===== src/rtl/stim_pulse_sequencer.sv =====
// Biphasic stimulation pulse sequencer: cathodic/IPD/anodic/discharge/rest phases with channel sweep.
// Define ST_RAMP_EN to compile in the per-pulse amplitude ramp; otherwise RAMP is ignored.
//
// state | meaning
// IDLE  | no stimulation, waiting for ENABLE
// CAT   | cathodic phase, max(1, CAT_LEN) cycles
// IPD   | inter-pulse delay, skipped when IPD_LEN = 0
// ANO   | anodic phase, max(1, ANO_LEN) cycles
// DIS   | electrode discharge, skipped when DIS_LEN = 0
// REST  | remainder of the period, at least one cycle
module stim_pulse_sequencer #(
    parameter int NUM_CH = 4,
    parameter int CH_W   = 2,
    parameter int MAG_W  = 5,
    parameter int CNT_W  = 16,
    parameter int DUR_CH = 5
) (
    input  logic             CLK,
    input  logic             RESETN,
    input  logic             ENABLE,
    input  logic             RAMP,
    input  logic             CH_SWEEP,
    input  logic [CNT_W-1:0] CAT_LEN,
    input  logic [CNT_W-1:0] IPD_LEN,
    input  logic [CNT_W-1:0] ANO_LEN,
    input  logic [CNT_W-1:0] DIS_LEN,
    input  logic [CNT_W-1:0] PERIOD_LEN,
    input  logic [MAG_W-1:0] MAG_TARGET,
    input  logic [CH_W-1:0]  CH_UP,
    input  logic [CH_W-1:0]  CH_DOWN,
    output logic             EN_ST,
    output logic             CAT_ST,
    output logic             ANO_ST,
    output logic             DIS_ST,
    output logic [CH_W-1:0]  CH_SEL_U_ST,
    output logic [CH_W-1:0]  CH_SEL_D_ST,
    output logic [MAG_W-1:0] MAG_ST,
    output logic             PULSE_DONE
);

    typedef enum logic [2:0] {S_IDLE, S_CAT, S_IPD, S_ANO, S_DIS, S_REST} state_t;

    localparam int SUM_W = CNT_W + 2;
    localparam int PC_W  = $clog2(DUR_CH + 1);
    localparam logic [CH_W-1:0] CH_LAST = CH_W'(NUM_CH - 1);

    state_t           state_q, state_nxt;
    logic [CNT_W-1:0] cnt_q, cnt_nxt;
    logic [CNT_W-1:0] ipd_q, ano_q, dis_q, rest_q;
    logic [CNT_W-1:0] cat_eff_in, ano_eff_in, rest_in;
    logic [SUM_W-1:0] phase_sum, period_ext;
    logic             start, first, sweep_q;
    logic [PC_W-1:0]  pcnt_q, pcnt_nxt;
    logic [CH_W-1:0]  ch_u_nxt, ch_d_nxt;
    logic [MAG_W-1:0] mag_nxt;

    // Rest length is fixed at CAT entry; the wide sum cannot wrap even with all lengths at maximum.
    always_comb begin
        cat_eff_in = (CAT_LEN == '0) ? CNT_W'(1) : CAT_LEN;
        ano_eff_in = (ANO_LEN == '0) ? CNT_W'(1) : ANO_LEN;
        phase_sum  = SUM_W'(cat_eff_in) + SUM_W'(IPD_LEN) + SUM_W'(ano_eff_in) + SUM_W'(DIS_LEN);
        period_ext = {2'b00, PERIOD_LEN};
        rest_in    = (period_ext > phase_sum) ? CNT_W'(period_ext - phase_sum) : CNT_W'(1);
    end

    always_comb begin
        state_nxt = state_q;
        cnt_nxt   = cnt_q;
        start     = 1'b0;
        case (state_q)
            S_IDLE: begin
                if (ENABLE) begin
                    state_nxt = S_CAT;
                    cnt_nxt   = cat_eff_in - 1'b1;
                    start     = 1'b1;
                end
            end
            S_CAT: begin
                if (cnt_q != '0) begin
                    cnt_nxt = cnt_q - 1'b1;
                end else if (ipd_q != '0) begin
                    state_nxt = S_IPD;
                    cnt_nxt   = ipd_q - 1'b1;
                end else begin
                    state_nxt = S_ANO;
                    cnt_nxt   = ano_q - 1'b1;
                end
            end
            S_IPD: begin
                if (cnt_q != '0) begin
                    cnt_nxt = cnt_q - 1'b1;
                end else begin
                    state_nxt = S_ANO;
                    cnt_nxt   = ano_q - 1'b1;
                end
            end
            S_ANO: begin
                if (cnt_q != '0) begin
                    cnt_nxt = cnt_q - 1'b1;
                end else if (dis_q != '0) begin
                    state_nxt = S_DIS;
                    cnt_nxt   = dis_q - 1'b1;
                end else begin
                    state_nxt = S_REST;
                    cnt_nxt   = rest_q - 1'b1;
                end
            end
            S_DIS: begin
                if (cnt_q != '0) begin
                    cnt_nxt = cnt_q - 1'b1;
                end else begin
                    state_nxt = S_REST;
                    cnt_nxt   = rest_q - 1'b1;
                end
            end
            S_REST: begin
                if (cnt_q != '0) begin
                    cnt_nxt = cnt_q - 1'b1;
                end else if (ENABLE) begin
                    state_nxt = S_CAT;
                    cnt_nxt   = cat_eff_in - 1'b1;
                    start     = 1'b1;
                end else begin
                    state_nxt = S_IDLE;
                    cnt_nxt   = '0;
                end
            end
            default: begin
                state_nxt = S_IDLE;
                cnt_nxt   = '0;
            end
        endcase
    end

    assign first = (state_q == S_IDLE);

    // A sweep restarts from channel 0 whenever it begins afresh, not only after IDLE.
    always_comb begin
        ch_u_nxt = CH_UP;
        ch_d_nxt = CH_DOWN;
        pcnt_nxt = '0;
        if (CH_SWEEP) begin
            if (first || !sweep_q) begin
                ch_u_nxt = '0;
                pcnt_nxt = PC_W'(1);
            end else if (pcnt_q >= PC_W'(DUR_CH)) begin
                ch_u_nxt = (CH_SEL_U_ST == CH_LAST) ? '0 : CH_SEL_U_ST + 1'b1;
                pcnt_nxt = PC_W'(1);
            end else begin
                ch_u_nxt = CH_SEL_U_ST;
                pcnt_nxt = pcnt_q + 1'b1;
            end
            ch_d_nxt = (ch_u_nxt == CH_LAST) ? '0 : ch_u_nxt + 1'b1;
        end
    end

`ifdef ST_RAMP_EN
    always_comb begin
        mag_nxt = MAG_TARGET;
        if (RAMP) begin
            if (first)
                mag_nxt = (MAG_TARGET == '0) ? '0 : MAG_W'(1);
            else if (MAG_ST < MAG_TARGET)
                mag_nxt = MAG_ST + 1'b1;
        end
    end
`else
    logic unused_ramp;
    assign unused_ramp = RAMP;
    assign mag_nxt     = MAG_TARGET;
`endif

    always_ff @(posedge CLK or negedge RESETN) begin
        if (!RESETN) begin
            state_q     <= S_IDLE;
            cnt_q       <= '0;
            ipd_q       <= '0;
            ano_q       <= '0;
            dis_q       <= '0;
            rest_q      <= '0;
            sweep_q     <= 1'b0;
            pcnt_q      <= '0;
            EN_ST       <= 1'b0;
            CAT_ST      <= 1'b0;
            ANO_ST      <= 1'b0;
            DIS_ST      <= 1'b0;
            PULSE_DONE  <= 1'b0;
            CH_SEL_U_ST <= '0;
            CH_SEL_D_ST <= CH_W'(1);
            MAG_ST      <= '0;
        end else begin
            state_q    <= state_nxt;
            cnt_q      <= cnt_nxt;
            EN_ST      <= (state_nxt != S_IDLE);
            CAT_ST     <= (state_nxt == S_CAT);
            ANO_ST     <= (state_nxt == S_ANO);
            DIS_ST     <= (state_nxt == S_DIS);
            PULSE_DONE <= (state_nxt == S_REST) && (cnt_nxt == '0);
            if (start) begin
                ipd_q       <= IPD_LEN;
                ano_q       <= ano_eff_in;
                dis_q       <= DIS_LEN;
                rest_q      <= rest_in;
                sweep_q     <= CH_SWEEP;
                pcnt_q      <= pcnt_nxt;
                CH_SEL_U_ST <= ch_u_nxt;
                CH_SEL_D_ST <= ch_d_nxt;
                MAG_ST      <= mag_nxt;
            end
        end
    end

endmodule

===== config.mk =====
export PLATFORM = ihp-sg13g2
export DESIGN_NAME = stim_pulse_sequencer
export DESIGN_NICKNAME = d
export VERILOG_FILES = /design/src/rtl/stim_pulse_sequencer.sv
export SDC_FILE = /design/constraint.sdc
export NUM_CORES = 1
export LEC_CHECK = 0
export ABC_AREA = 0
export BUFFER_PORTS_ARGS = -buffer_cell sg13g2_buf_2
export CAP_MARGIN = 20
export CORE_ASPECT_RATIO = 1.4
export CORE_MARGIN = 20
export CORE_UTILIZATION = 45
export CTS_BUF_LIST = sg13g2_buf_4 sg13g2_buf_8 sg13g2_buf_16
export DETAILED_ROUTE_END_ITERATION = 12
export PLACE_DENSITY = 0.66
export RECOVER_POWER = 100
export SYNTH_ARGS = -nofsm -noshare
export SYNTH_HDL_FRONTEND = slang
export SYNTH_SLANG_ARGS = --single-unit

===== constraint.sdc =====
create_clock -name CLK -period 8.4 [get_ports CLK]
set_input_delay 1.26 -clock CLK [delete_from_list [all_inputs] [get_ports CLK]]
set_output_delay 1.26 -clock CLK [all_outputs]
set_load 0.005 [all_outputs]

==> metrics, run 1 <==
maximum resistive drop on vdd=around 3.6 mV; fraction of layout cells with a size suffix above 1=8.18%; number of max-fanout violations in the final report=1; TNS Setup=0 ps; filler cell count=2278; Core Footprint=between 30000 and 40000 um^2; boundary pin count=between 100 and 150; number of buffers added by the clock tree synthesis step=17; Synthesis Warnings=1; portion of the clock cycle consumed by the worst path in the final layout=about two thirds; total of hold buffers inserted after clock tree synthesis=0; height of the die=270 um; worst-case clock buffer depth=2; data required time at the worst endpoint=between 8000 and 9000 ps; DRC=0; number of well taps=0; total number of placement rows=60; clock tree skew after final layout=4.96 ps; average footprint of a synthesized cell=between 10 and 15 um^2; clock latency of the later-clocked register in the worst-skew pair=around 300 ps; post-CTS setup buffer count=0; class of the most critical hold timing path=reg2reg; Root Buffer Master=sg13g2_buf_8; clock tree from TritonCTS=built; wire length per cell after detailed routing=roughly 27 um; number of failing hold endpoints at the final stage=0; violations in the final reports=max-fanout violations; static leakage=1.25 uW; highest-count cells in the layout ignoring fill and taps=sg13g2_o21ai_1 (149), sg13g2_nor2_1 (132), sg13g2_nand2_1 (106), sg13g2_dfrbpq_1 (101), sg13g2_xnor2_1 (98); first-pass GRT wire length=a little under 60000 um; number of different library cells in the post-synthesis netlist=35; outcome=finished, violations left; Achievable Freq=0.177 GHz; grt total ovfl=0; Int Pwr=~1100 uW; number of nets still failing antenna checks after routing=0; crit path cell chain=buf_1, nor4_1, nand4_1, nand2_1, a221oi_1, or4_1, a221oi_1, a21o_2, a22oi_1, a221oi_1, or3_1, a21o_1, nand4_1, o21ai_1, a221oi_1, nor4_1, a221oi_1, o21ai_1, a21oi_1, a21oi_1, buf_1, o21ai_1; clock slew at the register clock pins of the worst setup and hold paths=approximately 30 ps; Cell Area, Synth=roughly 17000 um^2; number of vias after detailed routing=approximately 9200; Total Routed Length=about 38000 um; unrepaired setup endpoints after global routing=false; port bufs=106; ratio of routed vias to standard cells=approximately 6.6; count of routing violations after the opening detailed-route iteration=around 560; horizontal die dimension=roughly 200 um; number of synthesized register bits=~100; top cell family by delay on the critical path=compound AO/OA/AOI/OAI gates; dominant cell type by count on the critical path=sg13g2_a221oi_1; Psw=between 400 and 500 uW; power share of the clock group=28.9%; Net Sw Frac=27.1%; Most used DFF post-synth=sg13g2_dfrbpq_1; leading cell type in the layout, fill and taps excluded=sg13g2_o21ai_1; effective utilization at floorplan=between 40 and 50%; count of nets after finishing=about 1500; Worst path slowest cell=sg13g2_a221oi_1; Pwr per Cell Area=a little over 80 nW/um^2; combined buffer and inverter count along the critical path=2; largest net degree at the start of global routing=17; Area Growth Syn to Fin=8.32%; Resized Gates After CTS=0; half-perimeter wire length after placement=31400 um; number of global-route vias before repair=9025; minimum period implied by the final worst setup slack=~5600 ps; critical path class=in2reg; largest stage delay on the critical path=approximately 340 ps; Worst-Margin Slew=approximately 600 ps; GRT Overall Usage=a little under a tenth; worst-case setup slack after placement=between 2000 and 3000 ps; total nets after synthesis=1381; number of antenna violations at the first check in global routing=0; Rel. slew slack=76.3%; synthesized instance count=~1300; Max Cap Viol=0; Critical Path Sink Type=flop; count of antenna diodes in the layout=0; proportion of synthesized chip area in sequential cells=29.0%; smallest setup slack after layout=between 2000 and 3000 ps; part of the total power dissipated in combinational logic=~29%; critical-path maximum fanout=8; startpoint type of the worst setup path=primary input; final number of setup-violating endpoints=0; H-tree depth=4; share of power burned in registers=roughly 42%; die area=55300 um^2; arrival time reported for the critical path endpoint=~5800 ps; DRT Pass-1 Iters=5; clock sink total=a little over 100; routability cong.=roughly 0.5; Max Slew Vio Count=0
-- sequential cells by signal, summed over array words and instances (netlist names), 3 cells and up --
signal,flops
cnt_q,16
ano_q,16
state_q,3
dis_q,16
ipd_q,16
rest_q,16
MAG_ST,5
pcnt_q,3
-- layout make-up --
| type | count | area [um^2] | share of cell area (%) |
|---|---|---|---|
| Clock inverter | 11 | 59.9 | 0.324 |
| Multi-Input combinational cell | 1055 | 11100 | 60.1 |
| Sequential cell | 101 | 4950 | 26.8 |
| Clock buffer | 17 | 749 | 4.05 |
| Inverter | 39 | 212 | 1.15 |
| Timing Repair Buffer | 171 | 1400 | 7.59 |
-- synth_stat cells, types with 25 or more instances --
library cell / number / area share, %
sg13g2_xnor2_1: 98 / 8.3
sg13g2_nor3_1: 42 / 2.2
sg13g2_mux2_1: 58 / 6.2
sg13g2_nand2b_1: 65 / 3.5
sg13g2_a221oi_1: 39 / 3.3
sg13g2_nor2b_1: 30 / 1.6
sg13g2_a21o_1: 25 / 1.9
sg13g2_buf_1: 79 / 3.4
sg13g2_nor2_1: 132 / 5.6
sg13g2_nand2_1: 105 / 4.5
sg13g2_dfrbpq_1: 101 / 29
sg13g2_o21ai_1: 149 / 7.9
sg13g2_inv_1: 39 / 1.2
sg13g2_xor2_1: 48 / 4.1
sg13g2_a21oi_1: 81 / 4.3
sg13g2_and2_1: 25 / 1.3
sg13g2_nand3_1: 39 / 2.1
-- metal layers --
metal	wire (um)	track usage, %	vias up
Metal5	3	0	-
Metal4	1690	0.335	2
Metal3	15500	13.0	220
Metal2	20800	24.0	4211
Metal1	-	-	4741
-- metrics by stage --
step	instance area (um^2)	total power (uW)	utilization (%)	std cells	hold WS (ps)
floorplan	17100	1000	-	1287	270
global placement	17700	1080	47.7	1366	278
detailed placement	17700	1080	47.7	1366	278
CTS	18600	1530	49.8	1394	287
global route	18500	1590	49.7	1394	302
finish	18500	1520	49.7	1394	283
-- logic make-up after synthesis --
family / Yosys count / synth area share, %
DFF: 101 / 29.0
muxes: 59 / 6.39
and+or+nand+nor: 531 / 27.4
buffers and inverters: 131 / 5.68
xor gates and xnor gates: 146 / 12.4
AOI/OAI and AO/OA: 319 / 19.1
-- power groups by stage --
stage               clock network, uW  logic (uW)  registers (uW)
global route                      461         486             638
global placement                    0         433             645
finish                            438         439             639
floorplan                           0         357             645
detailed placement                  0         440             645
CTS                               444         443             639
-- final timing paths --
path	from	endpoint	slack [ps]	depth (start not counted)
setup / recovery	CAT_LEN[3]	rest_q[3]	2770	22
hold / removal	CH_SEL_D_ST[1]	CH_SEL_D_ST[1]	280	2
setup reg to reg	cnt_q[1]	dis_q[6]	4810	16
hold reg to reg	CH_SEL_D_ST[1]	CH_SEL_D_ST[1]	280	2
max in group asynchronous	RESETN	rest_q[4]	5750	7
min in group asynchronous	RESETN	CH_SEL_U_ST[1]	1200	1
-- tightest hold or removal path: stages (launching register included) --
cell and delay (ps):
sg13g2_dfrbpq_1 170, sg13g2_nand2_1 30, sg13g2_o21ai_1 40
Note: power is estimated with default switching activity, not from simulation.
==> run 2, diff against run 1 <==
Settings changed: PLACE_DENSITY 0.66 to 0.68.
Clock period 8.4 ns to 4.7 ns, I/O delays scaled along.
==> run 2 against run 1 <==
The run still ends with max-fanout violations unresolved. Register-to-register slack worse by 3600 ps. Sequential power is 78% higher. Combinational power is 90% higher. Flip-flop and latch count stayed put. First-iteration DRC count is 39% higher. Total power is 82% higher. Highest routed layer unchanged.
==> metrics, run 2 (synthesis gave the netlist of run 1 again) <==
clock tree from TritonCTS=built (unchanged); combined buffer and inverter count along the critical path=5 (was 2); Max Cap Viol=0 (unchanged); height of the die=270 um (unchanged); DRC=0 (unchanged); highest-count cells in the layout ignoring fill and taps=sg13g2_o21ai_1 (149), sg13g2_nor2_1 (132), sg13g2_nand2_1 (105), sg13g2_dfrbpq_1 (101), sg13g2_xnor2_1 (98) (was sg13g2_o21ai_1 (149), sg13g2_nor2_1 (132), sg13g2_nand2_1 (106), sg13g2_dfrbpq_1 (101), sg13g2_xnor2_1 (98)); port bufs=106 (unchanged); count of routing violations after the opening detailed-route iteration=776 (was 559); clock sink total=101 (unchanged); maximum resistive drop on vdd=7.94 mV (was 3.61 mV); Achievable Freq=between 0.2 and 0.25 GHz; Root Buffer Master=sg13g2_buf_8 (unchanged); DRT Pass-1 Iters=4 (was 5); die area=55300 um^2 (unchanged); number of global-route vias before repair=8907 (was 9025); number of buffers added by the clock tree synthesis step=17 (unchanged); leading cell type in the layout, fill and taps excluded=sg13g2_o21ai_1 (unchanged); Net Sw Frac=27.1% (about the same); critical path class=in2reg (unchanged); dominant cell type by count on the critical path=sg13g2_buf_1 (was sg13g2_a221oi_1); minimum period implied by the final worst setup slack=around 4300 ps; clock tree skew after final layout=15.1 ps (was 4.96 ps); part of the total power dissipated in combinational logic=30.3% (was 28.9%); half-perimeter wire length after placement=31900 um (was 31400 um); unrepaired setup endpoints after global routing=false (unchanged); wire length per cell after detailed routing=27.3 um (was 27.2 um); post-CTS setup buffer count=0 (unchanged); TNS Setup=0 ps (unchanged); Psw=748 uW (was 411 uW); Int Pwr=2010 uW (was 1100 uW); Rel. slew slack=78.6% (was 76.3%); H-tree depth=4 (unchanged); number of well taps=0 (unchanged); number of failing hold endpoints at the final stage=0 (unchanged); total of hold buffers inserted after clock tree synthesis=0 (unchanged); ratio of routed vias to standard cells=6.67 (was 6.58); top cell family by delay on the critical path=compound AO/OA/AOI/OAI gates (unchanged); data required time at the worst endpoint=4870 ps (was 8570 ps); number of antenna violations at the first check in global routing=0 (unchanged); power share of the clock group=28.2% (was 28.9%); horizontal die dimension=205 um (unchanged); violations in the final reports=max-fanout violations (unchanged); Max Slew Vio Count=0 (unchanged); portion of the clock cycle consumed by the worst path in the final layout=a little over 90%; grt total ovfl=0 (unchanged); first-pass GRT wire length=59300 um (was 58500 um); share of power burned in registers=41.4% (was 42.1%); total number of placement rows=60 (unchanged); effective utilization at floorplan=45.8% (unchanged); final design utilization=50.2% (was 49.7%); Total Routed Length=38600 um (was 38000 um); clock slew at the register clock pins of the worst setup and hold paths=30 ps (about the same); count of nets after finishing=1498 (was 1479); Pwr per Cell Area=147 nW/um^2 (was 82.0 nW/um^2); static leakage=1.23 uW (was 1.25 uW); final number of setup-violating endpoints=0 (unchanged); worst-case clock buffer depth=2 (unchanged); fraction of layout cells with a size suffix above 1=8.56% (was 8.18%); number of max-fanout violations in the final report=1 (unchanged); number of nets still failing antenna checks after routing=0 (unchanged); startpoint type of the worst setup path=primary input (unchanged); count of antenna diodes in the layout=0 (unchanged); Core Footprint=37200 um^2 (unchanged); class of the most critical hold timing path=reg2reg (unchanged); clock latency of the later-clocked register in the worst-skew pair=300 ps (about the same); Critical Path Sink Type=flop (unchanged); Area Growth Syn to Fin=9.46% (was 8.32%); Resized Gates After CTS=0 (unchanged); boundary pin count=108 (unchanged); number of vias after detailed routing=9429 (was 9174); largest stage delay on the critical path=280 ps (was 340 ps); arrival time reported for the critical path endpoint=4440 ps (was 5800 ps); critical-path maximum fanout=6 (was 8); largest net degree at the start of global routing=17 (unchanged); GRT Overall Usage=9.20% (was 9.03%); Worst-Margin Slew=536 ps (was 595 ps); Final Hold Slack=289 ps (was 283 ps); Worst path slowest cell=sg13g2_nor4_1 (was sg13g2_a221oi_1); routability cong.=0.508 (was 0.504); outcome=finished, violations left (unchanged)
[run 2: final cells by class]
cell class	instances	area, um^2
multi-input cells	1055	11100
flip-flops and latches	101	4950
clock buffers	17	749
repair buffers	190	1570
fillers	2298	18500
inverters	39	212
clock inverters	11	59.9
[run 2: worst paths after layout]
check,from,to,slack [ps],cells past startpoint
max,ANO_LEN[14],rest_q[12],430,25
min,CH_SEL_D_ST[1],CH_SEL_D_ST[1],290,2
max reg2reg,dis_q[1],PULSE_DONE,1190,20
min reg2reg,CH_SEL_D_ST[1],CH_SEL_D_ST[1],290,2
max in group asynchronous,RESETN,cnt_q[0],3040,5
min in group asynchronous,RESETN,CH_SEL_D_ST[1],730,1
[run 2: per-layer routing]
layer | routed length (um) | global-route usage [%] | vias up
Metal1 | - | - | 4788
Metal2 | 21600 | 25.3 | 4330
Metal3 | 14800 | 12.6 | 309
Metal4 | 2200 | 0.406 | 2
Metal5 | 6 | 0 | -
[run 2: per-stage QoR]
step	std cells	power, uW	setup slack, ps	instance area [um^2]
detailed placement	1385	1980	238	17900
global route	1413	2880	110	18700
global placement	1385	1970	306	17900
CTS	1413	2770	546	18700
floorplan	1287	1790	688	17100
finish	1413	2760	430	18700
[run 2: tightest hold or removal path: cells and delay by family, from the launching register on]
family | cells | cell delay, ps
flip-flops | 1 | 180
AND/OR/NAND/NOR | 1 | 40
AO/OA/AOI/OAI | 1 | 40
[run 2: power groups by stage]
stage	registers, uW	clock network, uW	logic [uW]
2_1_floorplan	1150	0	639
3_3_place_gp	1150	0	818
3_5_place_dp	1150	0	832
4_1_cts	1140	790	836
5_1_grt	1140	818	923
6_report	1140	778	835
